$ cat config.mk
export PLATFORM = ihp-sg13g2
export DESIGN_NAME = switch_sequencer_flat
export DESIGN_NICKNAME = d
export VERILOG_FILES = /design/src/rtl/switch_sequencer_if.sv /design/src/rtl/switch_sequencer.sv /design/src/flat_wrapper.sv
export SDC_FILE = /design/constraint.sdc
export NUM_CORES = 1
export LEC_CHECK = 0
export BUFFER_PORTS_ARGS = -buffer_cell sg13g2_buf_2
export CAP_MARGIN = 5
export CORE_MARGIN = 22
export CORE_UTILIZATION = 60
export DETAILED_ROUTE_END_ITERATION = 12
export PLACE_DENSITY_LB_ADDON = 0.25
export RECOVER_POWER = 25
export SYNTH_ARGS = -nofsm -noshare
export SYNTH_HDL_FRONTEND = slang
export SYNTH_SLANG_ARGS = --single-unit
$ cat constraint.sdc
create_clock -name clk -period 2.88 [get_ports clk]
set_clock_uncertainty 0.05 [all_clocks]
set_input_delay 0.432 -clock clk [delete_from_list [all_inputs] [get_ports clk]]
set_output_delay 0.432 -clock clk [all_outputs]
set_load 0.02 [all_outputs]
$ cat src/rtl/switch_sequencer_if.sv
// Control, pattern-table write and switch-drive bundle for switch_sequencer.
// The slave side is the sequencer; the master side is whoever drives it.
interface switch_sequencer_if #(
  parameter int N_CH = 8,
  parameter int AW   = 4,
  parameter int DW   = 8
) ();
  logic            tick;
  logic            start;
  logic            stop;
  logic            loop;
  logic [AW-1:0]   last_idx;
  logic            wr_en;
  logic [AW-1:0]   wr_addr;
  logic [N_CH-1:0] wr_pat;
  logic [DW-1:0]   wr_dwell;
  logic            gen_load;
  logic            gen_en;
  logic [N_CH-1:0] sw_out;
  logic [AW-1:0]   step;
  logic            busy;
  logic            done;

  modport master (
    output tick, start, stop, loop, last_idx,
    output wr_en, wr_addr, wr_pat, wr_dwell,
    input  gen_load, gen_en, sw_out, step, busy, done
  );

  modport slave (
    input  tick, start, stop, loop, last_idx,
    input  wr_en, wr_addr, wr_pat, wr_dwell,
    output gen_load, gen_en, sw_out, step, busy, done
  );
endinterface

$ cat src/rtl/switch_sequencer.sv
// Steps a table of photonic switch patterns, holding each for a
// programmable number of generator ticks, once or in a loop.
module switch_sequencer #(
  parameter int N_CH  = 8,
  parameter int DEPTH = 16,
  parameter int DW    = 8,
  parameter int AW    = $clog2(DEPTH)
) (
  input logic            clk,
  input logic            reset,
  switch_sequencer_if.slave bus
);

  typedef enum logic [1:0] {
    IDLE,
    SYNC,
    RUN,
    DONE
  } state_t;

  state_t          state;
  logic [N_CH-1:0] pat_mem   [DEPTH];
  logic [DW-1:0]   dwell_mem [DEPTH];
  logic [DW-1:0]   remaining;
  logic            loop_q;
  logic [AW-1:0]   last_q;
  logic [AW-1:0]   step_q;
  logic [N_CH-1:0] sw_q;
  logic            gen_load_q;
  logic            gen_en_q;
  logic            busy_q;
  logic            done_q;
  logic [AW-1:0]   nxt;
  logic [DW-1:0]   nxt_dwell;
  logic [DW-1:0]   first_dwell;

  function automatic logic [DW-1:0] eff(input logic [DW-1:0] d);
    return (d == '0) ? DW'(1) : d;
  endfunction

  // Table has no reset; contents survive it.
  always_ff @(posedge clk) begin
    if (bus.wr_en && !busy_q) begin
      pat_mem[bus.wr_addr]   <= bus.wr_pat;
      dwell_mem[bus.wr_addr] <= bus.wr_dwell;
    end
  end

  always_comb begin
    nxt         = (step_q == last_q) ? '0 : step_q + AW'(1);
    nxt_dwell   = eff(dwell_mem[nxt]);
    first_dwell = eff(dwell_mem[0]);
  end

  always_ff @(posedge clk or posedge reset) begin
    if (reset) begin
      state      <= IDLE;
      remaining  <= '0;
      loop_q     <= 1'b0;
      last_q     <= '0;
      step_q     <= '0;
      sw_q       <= '0;
      gen_load_q <= 1'b0;
      gen_en_q   <= 1'b0;
      busy_q     <= 1'b0;
      done_q     <= 1'b0;
    end else begin
      gen_load_q <= 1'b0;
      if (bus.stop) begin
        state     <= IDLE;
        remaining <= '0;
        step_q    <= '0;
        sw_q      <= '0;
        gen_en_q  <= 1'b0;
        busy_q    <= 1'b0;
        done_q    <= 1'b0;
      end else begin
        unique case (state)
          IDLE, DONE: begin
            if (bus.start) begin
              state      <= SYNC;
              loop_q     <= bus.loop;
              last_q     <= bus.last_idx;
              step_q     <= '0;
              gen_load_q <= 1'b1;
              gen_en_q   <= 1'b1;
              busy_q     <= 1'b1;
              done_q     <= 1'b0;
            end
          end
          // A tick coincident with the restart pulse predates the
          // generator reload, so only later ticks qualify.
          SYNC: begin
            if (bus.tick && !gen_load_q) begin
              state     <= RUN;
              step_q    <= '0;
              sw_q      <= pat_mem[0];
              remaining <= first_dwell;
            end
          end
          RUN: begin
            if (bus.tick) begin
              if (remaining <= DW'(1)) begin
                if (step_q == last_q && !loop_q) begin
                  state    <= DONE;
                  sw_q     <= '0;
                  gen_en_q <= 1'b0;
                  busy_q   <= 1'b0;
                  done_q   <= 1'b1;
                end else begin
                  step_q    <= nxt;
                  sw_q      <= pat_mem[nxt];
                  remaining <= nxt_dwell;
                end
              end else begin
                remaining <= remaining - DW'(1);
              end
            end
          end
          default: state <= IDLE;
        endcase
      end
    end
  end

  assign bus.gen_load = gen_load_q;
  assign bus.gen_en   = gen_en_q;
  assign bus.sw_out   = sw_q;
  assign bus.step     = step_q;
  assign bus.busy     = busy_q;
  assign bus.done     = done_q;

endmodule
$ cat src/flat_wrapper.sv
// flat-port wrapper written by rule: the top's interface ports become plain ports
module switch_sequencer_flat 
#(
  parameter int N_CH  = 8,
  parameter int DEPTH = 16,
  parameter int DW    = 8,
  parameter int AW    = $clog2(DEPTH)
)
  (clk, reset, bus_tick, bus_start, bus_stop, bus_loop, bus_last_idx, bus_wr_en, bus_wr_addr, bus_wr_pat, bus_wr_dwell, bus_gen_load, bus_gen_en, bus_sw_out, bus_step, bus_busy, bus_done);
  switch_sequencer_if #(.N_CH(N_CH), .AW(AW), .DW(DW)) bus_i ();
  input logic clk;
  input logic reset;
  input wire logic [$bits(bus_i.tick)-1:0] bus_tick;
  input wire logic [$bits(bus_i.start)-1:0] bus_start;
  input wire logic [$bits(bus_i.stop)-1:0] bus_stop;
  input wire logic [$bits(bus_i.loop)-1:0] bus_loop;
  input wire logic [$bits(bus_i.last_idx)-1:0] bus_last_idx;
  input wire logic [$bits(bus_i.wr_en)-1:0] bus_wr_en;
  input wire logic [$bits(bus_i.wr_addr)-1:0] bus_wr_addr;
  input wire logic [$bits(bus_i.wr_pat)-1:0] bus_wr_pat;
  input wire logic [$bits(bus_i.wr_dwell)-1:0] bus_wr_dwell;
  output wire logic [$bits(bus_i.gen_load)-1:0] bus_gen_load;
  output wire logic [$bits(bus_i.gen_en)-1:0] bus_gen_en;
  output wire logic [$bits(bus_i.sw_out)-1:0] bus_sw_out;
  output wire logic [$bits(bus_i.step)-1:0] bus_step;
  output wire logic [$bits(bus_i.busy)-1:0] bus_busy;
  output wire logic [$bits(bus_i.done)-1:0] bus_done;
  assign bus_i.tick = bus_tick;
  assign bus_i.start = bus_start;
  assign bus_i.stop = bus_stop;
  assign bus_i.loop = bus_loop;
  assign bus_i.last_idx = bus_last_idx;
  assign bus_i.wr_en = bus_wr_en;
  assign bus_i.wr_addr = bus_wr_addr;
  assign bus_i.wr_pat = bus_wr_pat;
  assign bus_i.wr_dwell = bus_wr_dwell;
  assign bus_gen_load = bus_i.gen_load;
  assign bus_gen_en = bus_i.gen_en;
  assign bus_sw_out = bus_i.sw_out;
  assign bus_step = bus_i.step;
  assign bus_busy = bus_i.busy;
  assign bus_done = bus_i.done;
  switch_sequencer #(.N_CH(N_CH), .DEPTH(DEPTH), .DW(DW), .AW(AW)) u_core (.clk(clk), .reset(reset), .bus(bus_i));
endmodule
==> results of run 1 <==
-- worst paths after layout --
path | slack [ns] | endpoint | from | cells past startpoint
worst min register to register | 0.23 | u_core.bus.done | u_core.bus.done | 2
worst max register to register | 0.53 | u_core.bus.sw_out[5] | u_core.bus.step[2] | 7
worst min-delay path | 0.22 | u_core.state[0] | bus_stop | 2
worst max-delay path | 0.53 | u_core.bus.sw_out[5] | u_core.bus.step[2] | 7
min in group asynchronous | 0.34 | u_core.bus.sw_out[0] | reset | 2
max in group asynchronous | 1.89 | u_core.remaining[4] | reset | 4
-- flip-flops by register name, indices dropped and copies added, names as in the netlist --
register             cells
u_core.bus.done          1
u_core.bus.gen_en        1
u_core.bus.gen_load      1
u_core.bus.step          4
u_core.bus.sw_out        8
u_core.dwell_mem       128
u_core.last_q            4
u_core.loop_q            1
u_core.pat_mem         128
u_core.remaining         8
u_core.state             2
-- cell type report --
| type | instances | area share |
|---|---|---|
| clock inverter | 1 | 0.0002407 |
| timing repair buffer | 191 | 0.04892 |
| clock buffer | 49 | 0.06721 |
| tie | 256 | 0.06161 |
| sequential | 286 | 0.4646 |
| multi-input combinational | 807 | 0.3517 |
| inverter | 30 | 0.005656 |
-- kinds of logic after synthesis --
logic type	Yosys count
other	1
AND/OR/NAND/NOR	322
flip-flops	286
multiplexers	303
XOR/XNOR	17
buffers and inverters	156
AO/OA/AOI/OAI	165
-- worst max-delay path: cells and delay by family (launching register included) --
kind,cells,cell delay (ns)
xor+xnor,1,0.33
flops,1,0.22
buf+inv,1,0.31
compound gates,1,0.22
simple gates,4,1.10
-- power by group --
group          total (W)  internal, W  switching [W]
Clock            0.00341      0.00224        0.00117
Combinational    0.00192      0.00102       0.000905
Sequential       0.00757      0.00704       0.000530
-- metal layers --
| metal | global-route usage | vias to the layer above | routed length (um) |
|---|---|---|---|
| Metal3 | 0.1842 | 407 | 25160 |
| Metal5 | 0.0004820 | - | 193 |
| Metal4 | 0.002579 | 25 | 2376 |
| Metal2 | 0.2468 | 4716 | 24500 |
| Metal1 | - | 5113 | - |
-- metrics by stage --
stage | utilization | power, W | hold slack (ns) | area [um2] | std cells
after floorplan | - | 0.008922 | 0.2293 | 28040 | 1505
after global placement | 0.6486 | 0.009417 | 0.2208 | 28150 | 1570
after detailed placement | 0.6486 | 0.009487 | 0.2271 | 28150 | 1570
after CTS | 0.6954 | 0.01289 | 0.2031 | 30190 | 1620
after global routing | 0.6947 | 0.01331 | 0.1935 | 30160 | 1620
final | 0.6947 | 0.01291 | 0.2248 | 30160 | 1620
-- synth_stat cells, types with 22 or more instances --
master / n
buf_1: 66
a21oi_1: 45
buf_2: 33
mux4_1: 22
nor2_1: 98
nand2_1: 54
inv_1: 28
nor3_1: 51
dfrbpq_1: 286
mux2_1: 281
nand3_1: 22
o21ai_1: 83
==> impl_metrics.py, run 1 <==
metrics = {
    "synthesis": {
        "yosys.area_share.xor_xnor": 0.009421,
        "synth_compound_area_frac": 0.06205,
        "yosys.area_share.simple": 0.1070,
        "ys_top_cells_by_area": "dfrbpq_1, mux2_1, mux4_1, o21ai_1, nor2_1",
        "syn_inst": 1250,
        "yosysTopAreaCell": "dfrbpq_1",
        "ys_types": 41,
        "ys_warn_count": 1,
        "yosysSeqAreaShare": 0.5349,
        "muxShareOfSynthArea": 0.2267,
        "synthFlopType": "dfrbpq_1",
        "synthesis.area_um2": 26190,
        "synth_comb_area_leader": "multiplexers",
        "syn_avg_cell_area_um2": 20.95,
        "yosysTopAreaCellShare": 0.5349,
        "ys_ff_latch": 286,
    },
    "floorplan": {
        "die_area_um2": 63980,
        "rows": 55,
        "die_w_um": 252.9,
        "fp.dieH_um": 252.9,
        "io_pins": 47,
        "start_util": 0.6034,
        "core_area_um2": 43410,
        "taps": 0,
    },
    "global_route": {
        "grt_pass1_wl_mm": 78.99,
        "grt_overflow": 0,
        "grt_antenna_before_repair": 0,
        "grt_max_degree": 9,
        "grtUsageTotal": 0.1069,
        "grt_pass1_vias": 10710,
    },
    "worst_setup_path": {
        "worst_ep_required_time_ns": 3.02,
        "cp_slowest_cell": "nand4_1",
        "worstSetupEndpointType": "register",
        "critPathKind": "reg -> reg",
        "crit_path_start_kind": "register",
        "worstPathArrival_ns": 2.49,
        "path_cells": "buf_1 -> nand3_1 -> xnor2_1 -> nand2_2 -> nand4_1 -> a21oi_1 -> or3_1",
        "slowest_delay_ns": 0.51,
        "cp_max_fo": 8,
    },
    "finish": {
        "drive_gt1_frac": 0.06543,
        "seqCellArea_um2": 14010,
        "nets": 1648,
        "final_cell_mix": "dfrbpq_1, mux2_1, tiehi",
        "fillers": 1908,
        "final_common_cell": "dfrbpq_1",
        "multi_input_area_um2": 10610,
        "area_growth_pct": 15.13,
        "antennaDiodeCount": 0,
    },
    "detailed_routing": {
        "drt-initial-drc-count": 682,
        "drtAntennaViolNets": 0,
        "firstDrtPassIters": 5,
        "viasPerCell": 6.334,
        "vias": 10260,
        "drc": 0,
        "routed_wl_mm": 52.24,
        "wl_per_cell_um": 32.25,
    },
    "place": {
        "place.detailed.hpwl_mm": 39.89,
        "place.gp.congestion": 0.5059,
        "portBuffers": 46,
        "preCtsSetupSlack_ns": 0.6310,
    },
    "sta": {
        "rsz0062_at_grt": "no",
        "fmax_ghz": 0.4247,
        "slew_headroom": 0.6821,
        "setup_viol": 0,
        "period_share": 0.8176,
        "fanout_violations": 0,
        "slew_viol_final": 0,
        "setup_ws_ns": 0.5253,
        "fin_crit_ns": 2.355,
        "setup-tns-final_ns": 0,
        "worst_pin_slew_ns": 0.7971,
        "finalHoldViolations": 0,
    },
    "clock_tree": {
        "clock_latency_ns": 0.31,
        "cts_buffer_depth": 3,
        "numCtsBuffers": 45,
        "cts.sinks": 286,
        "cts_root_buf": "buf_8",
        "cts_resized": 0,
        "clk_pin_slew_ns": 0.03,
        "htree_levels": 3,
        "hold_buffers": 0,
        "cts_tree": "built",
        "cts_setup_buffers": 0,
    },
    "pwr": {
        "leakage_nw": 1030,
        "p_per_area_nw_per_um2": 428.0,
        "irDropWorstVdd_uv": 5788,
    },
    "min_path": {
        "min_path_type": "in -> reg",
    },
    "outcome": {
        "status": "completed",
    },
    "flow_run": {
        "cap_violations": 0,
    },
}
(Power assumes the default switching activity.)
==> run 2: changes to the inputs <==
Settings changed: ABC_AREA set to 1.
Clock period 2.88 ns to 2.3 ns, I/O delays scaled along.
==> impl_metrics.py, run 2 <==
metrics = {
    "place": {
        "preCtsSetupSlack_ns": 0.1803,
        "place.gp.congestion": 0.5103,
        "dp.cells": 2072,
        "portBuffers": 46,
        "placed_area_um2": 28730,
        "place.detailed.hpwl_mm": 42.40,
    },
    "global_route": {
        "grt_pass1_wl_mm": 85.46,
        "grt_pass1_vias": 12320,
        "grtUsageTotal": 0.1130,
        "grt_antenna_before_repair": 0,
        "grt_max_degree": 9,
        "grt_overflow": 0,
    },
    "detailed_routing": {
        "vias": 12750,
        "firstDrtPassIters": 5,
        "viasPerCell": 5.980,
        "drtAntennaViolNets": 0,
        "routed_wl_mm": 55.77,
        "drc": 0,
        "drt-initial-drc-count": 853,
        "wl_per_cell_um": 26.16,
    },
    "synthesis": {
        "ys_ff_latch": 286,
        "yosys.area_share.simple": 0.2155,
        "ys_top_cells_by_area": "dfrbpq_1, o21ai_1, nand2_1, a21oi_1, nand3_1",
        "synthTopCellsByCount": "nand2_1, o21ai_1, dfrbpq_1",
        "synthesis.area_um2": 26300,
        "syn_avg_cell_area_um2": 15.54,
        "ys_warn_count": 1,
        "ys_types": 32,
        "synth_comb_area_leader": "simple AND/OR/NAND/NOR gates",
        "yosysTopAreaCell": "dfrbpq_1",
        "synthFlopType": "dfrbpq_1",
        "muxShareOfSynthArea": 0.003450,
        "syn_inst": 1692,
        "yosys.area_share.xor_xnor": 0.007728,
        "synth_compound_area_frac": 0.1612,
        "synthMostInstantiatedCell": "nand2_1",
        "yosysTopAreaCellShare": 0.5328,
        "yosysSeqAreaShare": 0.5328,
    },
    "floorplan": {
        "rows": 55,
        "io_pins": 47,
        "core_area_um2": 43410,
        "start_util": 0.6058,
        "taps": 0,
        "die_w_um": 253.4,
        "fp.dieH_um": 253.4,
        "die_area_um2": 64190,
    },
    "sta": {
        "rsz0062_at_grt": "no",
        "setup_ws_ns": 0.1961,
        "finalHoldViolations": 0,
        "period_share": 0.9147,
        "slew_viol_final": 0,
        "fanout_violations": 0,
        "setup_viol": 0,
        "fmax_ghz": 0.4753,
        "fin_crit_ns": 2.104,
        "setup-tns-final_ns": 0,
        "worst_pin_slew_ns": 0.6316,
        "slew_headroom": 0.7481,
    },
    "finish": {
        "fillers": 2056,
        "antennaDiodeCount": 0,
        "final_common_cell": "nand2_1",
        "multi_input_area_um2": 10200,
        "area_growth_pct": 17.20,
        "reg_top3": "u_core.dwell_mem (128), u_core.pat_mem (128)",
        "drive_gt1_frac": 0.07645,
        "stdcell_count": 2132,
        "finish.instance_area_um2": 30820,
        "nets": 2160,
        "final_cell_mix": "nand2_1, o21ai_1, dfrbpq_1",
        "seqCellArea_um2": 14010,
    },
    "clock_tree": {
        "cts_buffer_depth": 3,
        "clk_pin_slew_ns": 0.02,
        "numCtsBuffers": 45,
        "htree_levels": 3,
        "cts_tree": "built",
        "cts.sinks": 286,
        "hold_buffers": 0,
        "cts_root_buf": "buf_8",
        "clock_latency_ns": 0.31,
    },
    "pwr": {
        "finalPower_w": 0.01832,
        "p_per_area_nw_per_um2": 594.4,
        "leakage_nw": 962.2,
        "irDropWorstVdd_uv": 12840,
    },
    "worst_setup_path": {
        "worstPathArrival_ns": 2.24,
        "r2r_cells": 17,
        "worstSetupEndpointType": "register",
        "cp_max_fo": 8,
        "cp-startpoint": "u_core.bus.step[1]",
        "critPathKind": "reg -> reg",
        "timing.rr.start": "u_core.bus.step[1]",
        "r2r-end": "u_core.remaining[0]",
        "crit_path_start_kind": "register",
        "worst_ep_required_time_ns": 2.43,
        "r2r_slack_ns": 0.20,
    },
    "min_path": {
        "min_path_type": "in -> reg",
        "holdPathStages": 3,
        "min_to": "u_core.loop_q",
        "worstHoldStart": "bus_loop",
    },
    "flow_run": {
        "cap_violations": 0,
    },
    "outcome": {
        "status": "completed",
    },
}
-- run 2: cell types whose count changed after synthesis, sizes merged, moves of 10 or more --
cell    before  now
nand3       22   85
nand2b      20   90
nand4       13    0
mux2       281    5
and2        10    0
mux4        22    0
inv         30  103
nor3        53   13
nor2       103   73
o21ai       83  321
nand2       55  401
a21oi       46  114
-- run 2: report_power, final --
| group | switching, W | internal [W] | total (W) |
|---|---|---|---|
| Sequential | 0.000699 | 0.00921 | 0.00990 |
| Clock | 0.00147 | 0.00281 | 0.00427 |
| Combinational | 0.00248 | 0.00166 | 0.00414 |
-- run 2: logic make-up (layout without fill, tap and decap cells) --
logic type	count (synthesis)	in the layout
XOR/XNOR	14	14
AND/OR/NAND/NOR	696	696
flip-flops	286	286
multiplexers	5	5
buffers and inverters	232	417
AO/OA/AOI/OAI	458	458
other	1	256
-- run 2: timing repair --
item | in CTS | in global routing
endpoints found under the setup margin | 0 | 2
setup buffers | 0 | 10
gates resized for setup | 0 | 2
-- run 2: per-stage QoR --
step / utilization / hold WS, ns
CTS: 0.7086 / 0.1340
global route: 0.7100 / 0.1199
global placement: 0.6617 / 0.2254
floorplan: - / 0.2155
finish: 0.7100 / 0.1576
detailed placement: 0.6617 / 0.2286
-- run 2: worst max-delay path by stage --
stage,to,slack (ns),cells past startpoint
final,u_core.remaining[0],0.20,17
after global routing,u_core.bus.sw_out[0],0.02,13
after CTS,u_core.remaining[0],0.16,17
after detailed placement,u_core.remaining[0],0.18,17
after global placement,u_core.bus.sw_out[1],0.24,13
after floorplan,u_core.remaining[0],0.67,18
-- run 2: layer usage --
metal   up-vias  wire (um)  part of all wire  track usage
Metal2     5844      28500              0.51       0.2903
Metal3      491      23810              0.43       0.1719
Metal1     6407          -                 -            -
Metal4        8       3415             0.061     0.003318
Metal5        -         48           0.00086            0
-- run 2: worst max-delay path: stages, from the launching register on --
cell	delay, ns
dfrbpq_1	0.26
nand2_1	0.08
nand2b_1	0.07
nand2_2	0.18
nor2_2	0.19
buf_1	0.18
buf_1	0.19
nand2b_1	0.10
nand3_1	0.06
nand2_1	0.05
nor2b_1	0.07
nor2_1	0.06
nor2_1	0.08
nor2b_1	0.11
nand2_1	0.09
nand2_2	0.05
nand2_2	0.05
a21oi_2	0.05
-- run 2: layout make-up --
class / instances / area share
multi-input cells: 1173 / 0.3311
clock inverters: 1 / 0.0002355
tie cells: 256 / 0.06028
flip-flops and latches: 286 / 0.4546
repair buffers: 264 / 0.06941
inverters: 103 / 0.01866
clock buffers: 49 / 0.06576
==> run 3: changes to the inputs <==
--- a/config.mk
+++ b/config.mk
@@ -7,3 +7,2 @@
 export LEC_CHECK = 0
-export ABC_AREA = 1
 export BUFFER_PORTS_ARGS = -buffer_cell sg13g2_buf_2
==> constraint.sdc (replaced) <==
create_clock -name clk -period 2.3 [get_ports clk]
set_clock_uncertainty 0.05 [all_clocks]
set_input_delay 0.23 -clock clk [delete_from_list [all_inputs] [get_ports clk]]
set_output_delay 0.23 -clock clk [all_outputs]
set_load 0.02 [all_outputs]
==> impl_metrics.py, run 3 (same netlist as run 1, synthesis figures left out) <==
metrics = {
    "outcome": {
        "status": "completed",
    },
    "pwr": {
        "p_int_w": 0.01291,
        "netSwitchingPower_w": 0.003211,
        "power_frac_comb": 0.149,
        "p_per_area_nw_per_um2": 531.6,
        "p_clk_frac": 0.264,
        "leakage_nw": 1021,
        "p_sw_frac": 0.1992,
        "finalPower_w": 0.01612,
        "seq_power_share": 0.587,
        "irDropWorstVdd_uv": 8581,
    },
    "finish": {
        "antennaDiodeCount": 0,
        "final_common_cell": "dfrbpq_1",
        "reg_top3": "u_core.dwell_mem (128), u_core.pat_mem (128)",
        "fillers": 1907,
        "seqCellArea_um2": 14010,
        "nets": 1659,
        "drive_gt1_frac": 0.07909,
        "multi_input_area_um2": 10610,
        "final_cell_mix": "dfrbpq_1, mux2_1, tiehi",
        "final_core_util": 0.6986,
        "area_growth_pct": 15.79,
    },
    "worst_setup_path": {
        "crit_path_start_kind": "register",
        "cp_max_fo": 8,
        "worst_ep_required_time_ns": 2.44,
        "r2r_cells": 8,
        "worstSetupEndpointType": "register",
        "timing.rr.start": "u_core.bus.step[3]",
        "r2r_slack_ns": 0.18,
        "worstPathArrival_ns": 2.26,
        "r2r-end": "u_core.bus.sw_out[6]",
        "critPathKind": "reg -> reg",
    },
    "clock_tree": {
        "cts_root_buf": "buf_8",
        "numCtsBuffers": 45,
        "clk_pin_slew_ns": 0.03,
        "htree_levels": 3,
        "cts_resized": 0,
        "cts.sinks": 286,
        "clock_latency_ns": 0.31,
        "cts_buffer_depth": 3,
        "cts_tree": "built",
    },
    "min_path": {
        "worstHoldStart": "bus_loop",
        "holdPathStages": 2,
        "min_path_type": "in -> reg",
        "min_to": "u_core.loop_q",
    },
    "global_route": {
        "grtUsageTotal": 0.1024,
        "grt_overflow": 0,
        "grt_pass1_vias": 10740,
        "grt_antenna_before_repair": 0,
        "grt_max_degree": 9,
        "grt_pass1_wl_mm": 76.96,
    },
    "place": {
        "place.gp.congestion": 0.5191,
        "portBuffers": 46,
        "place.detailed.hpwl_mm": 38.16,
    },
    "detailed_routing": {
        "viasPerCell": 6.159,
        "dr_wl_metal4_mm": 1.530,
        "routed_wl_mm": 49.95,
        "metal3_length_mm": 24.11,
        "drt-initial-drc-count": 516,
        "drtAntennaViolNets": 0,
        "firstDrtPassIters": 5,
        "vias": 10050,
        "wl_per_cell_um": 30.63,
        "wl_metal2_mm": 24.20,
        "drc": 0,
    },
    "sta": {
        "fanout_violations": 0,
        "worst_pin_slew_ns": 0.6890,
        "fin_crit_ns": 2.119,
        "slew_headroom": 0.7252,
        "period_share": 0.9214,
        "setup-tns-final_ns": 0,
        "fmax_ghz": 0.4719,
        "slew_viol_final": 0,
        "setup_viol": 0,
        "finalHoldViolations": 0,
        "rsz0062_at_grt": "no",
    },
    "floorplan": {
        "die_w_um": 252.9,
        "die_area_um2": 63980,
        "fp.dieH_um": 252.9,
        "start_util": 0.6034,
        "core_area_um2": 43410,
        "rows": 55,
        "io_pins": 47,
        "taps": 0,
    },
    "flow_run": {
        "cap_violations": 0,
    },
}
==> run 3: timing repair <==
item,CTS,global route
hold buffers,1,0
setup buffers,0,0
endpoints found under the hold margin,2,0
==> run 3: worst max-delay path: stages, from the launching register on <==
cell and delay (ns):
dfrbpq_1 0.26, xnor2_1 0.18, and4_1 0.22, nor2_1 0.36, buf_1 0.34, mux4_1 0.31, nand2_1 0.06, a21oi_1 0.07
or3_1 0.14
==> run 3: metal layers <==
metal   vias to the layer above  part of all wire  track usage
Metal5                        -            0.0022            0
Metal4                       10             0.031   0.00006787
Metal3                      265              0.48       0.1784
Metal2                     4651              0.48       0.2369
Metal1                     5120                 -            -
==> run 3: layout make-up <==
cell class,count,share of cell area
Clock buffer,49,0.06683
Clock inverter,1,0.0002393
Inverter,30,0.005624
Multi-Input combinational cell,807,0.3499
Sequential cell,286,0.4620
Tie cell,256,0.06126
Timing Repair Buffer,202,0.05420
==> run 3: worst max-delay path by stage <==
stage	from	end	slack, ns	depth (start not counted)
after floorplan	u_core.bus.step[1]	u_core.bus.sw_out[7]	0.69	11
after global placement	u_core.bus.step[3]	u_core.bus.sw_out[6]	0.18	8
after detailed placement	u_core.bus.step[3]	u_core.bus.sw_out[6]	0.19	8
after CTS	u_core.bus.step[3]	u_core.bus.sw_out[6]	0.17	8
after global routing	u_core.bus.step[3]	u_core.bus.sw_out[5]	0.02	8
final	u_core.bus.step[3]	u_core.bus.sw_out[6]	0.18	8
==> run 3: power groups by stage <==
stage / Sequential, W / Combinational [W] / Clock (W)
after floorplan: 0.00924 / 0.00193 / 0
after global placement: 0.00949 / 0.00230 / 0
after detailed placement: 0.00952 / 0.00235 / 0
after CTS: 0.00947 / 0.00239 / 0.00428
after global routing: 0.00958 / 0.00263 / 0.00445
final: 0.00946 / 0.00240 / 0.00426
==> run 3: through the flow <==
stage / hold slack, ns / area (um2) / cells / worst slack, ns
6_report: 0.07349 / 30330 / 1631 / 0.1808
5_1_grt: 0.03253 / 30330 / 1631 / 0.02422
4_1_cts: 0.04390 / 30380 / 1631 / 0.1726
3_5_place_dp: 0.2322 / 28330 / 1580 / 0.1919
3_3_place_gp: 0.2233 / 28330 / 1580 / 0.1778
2_1_floorplan: 0.2293 / 28040 / 1505 / 0.6947
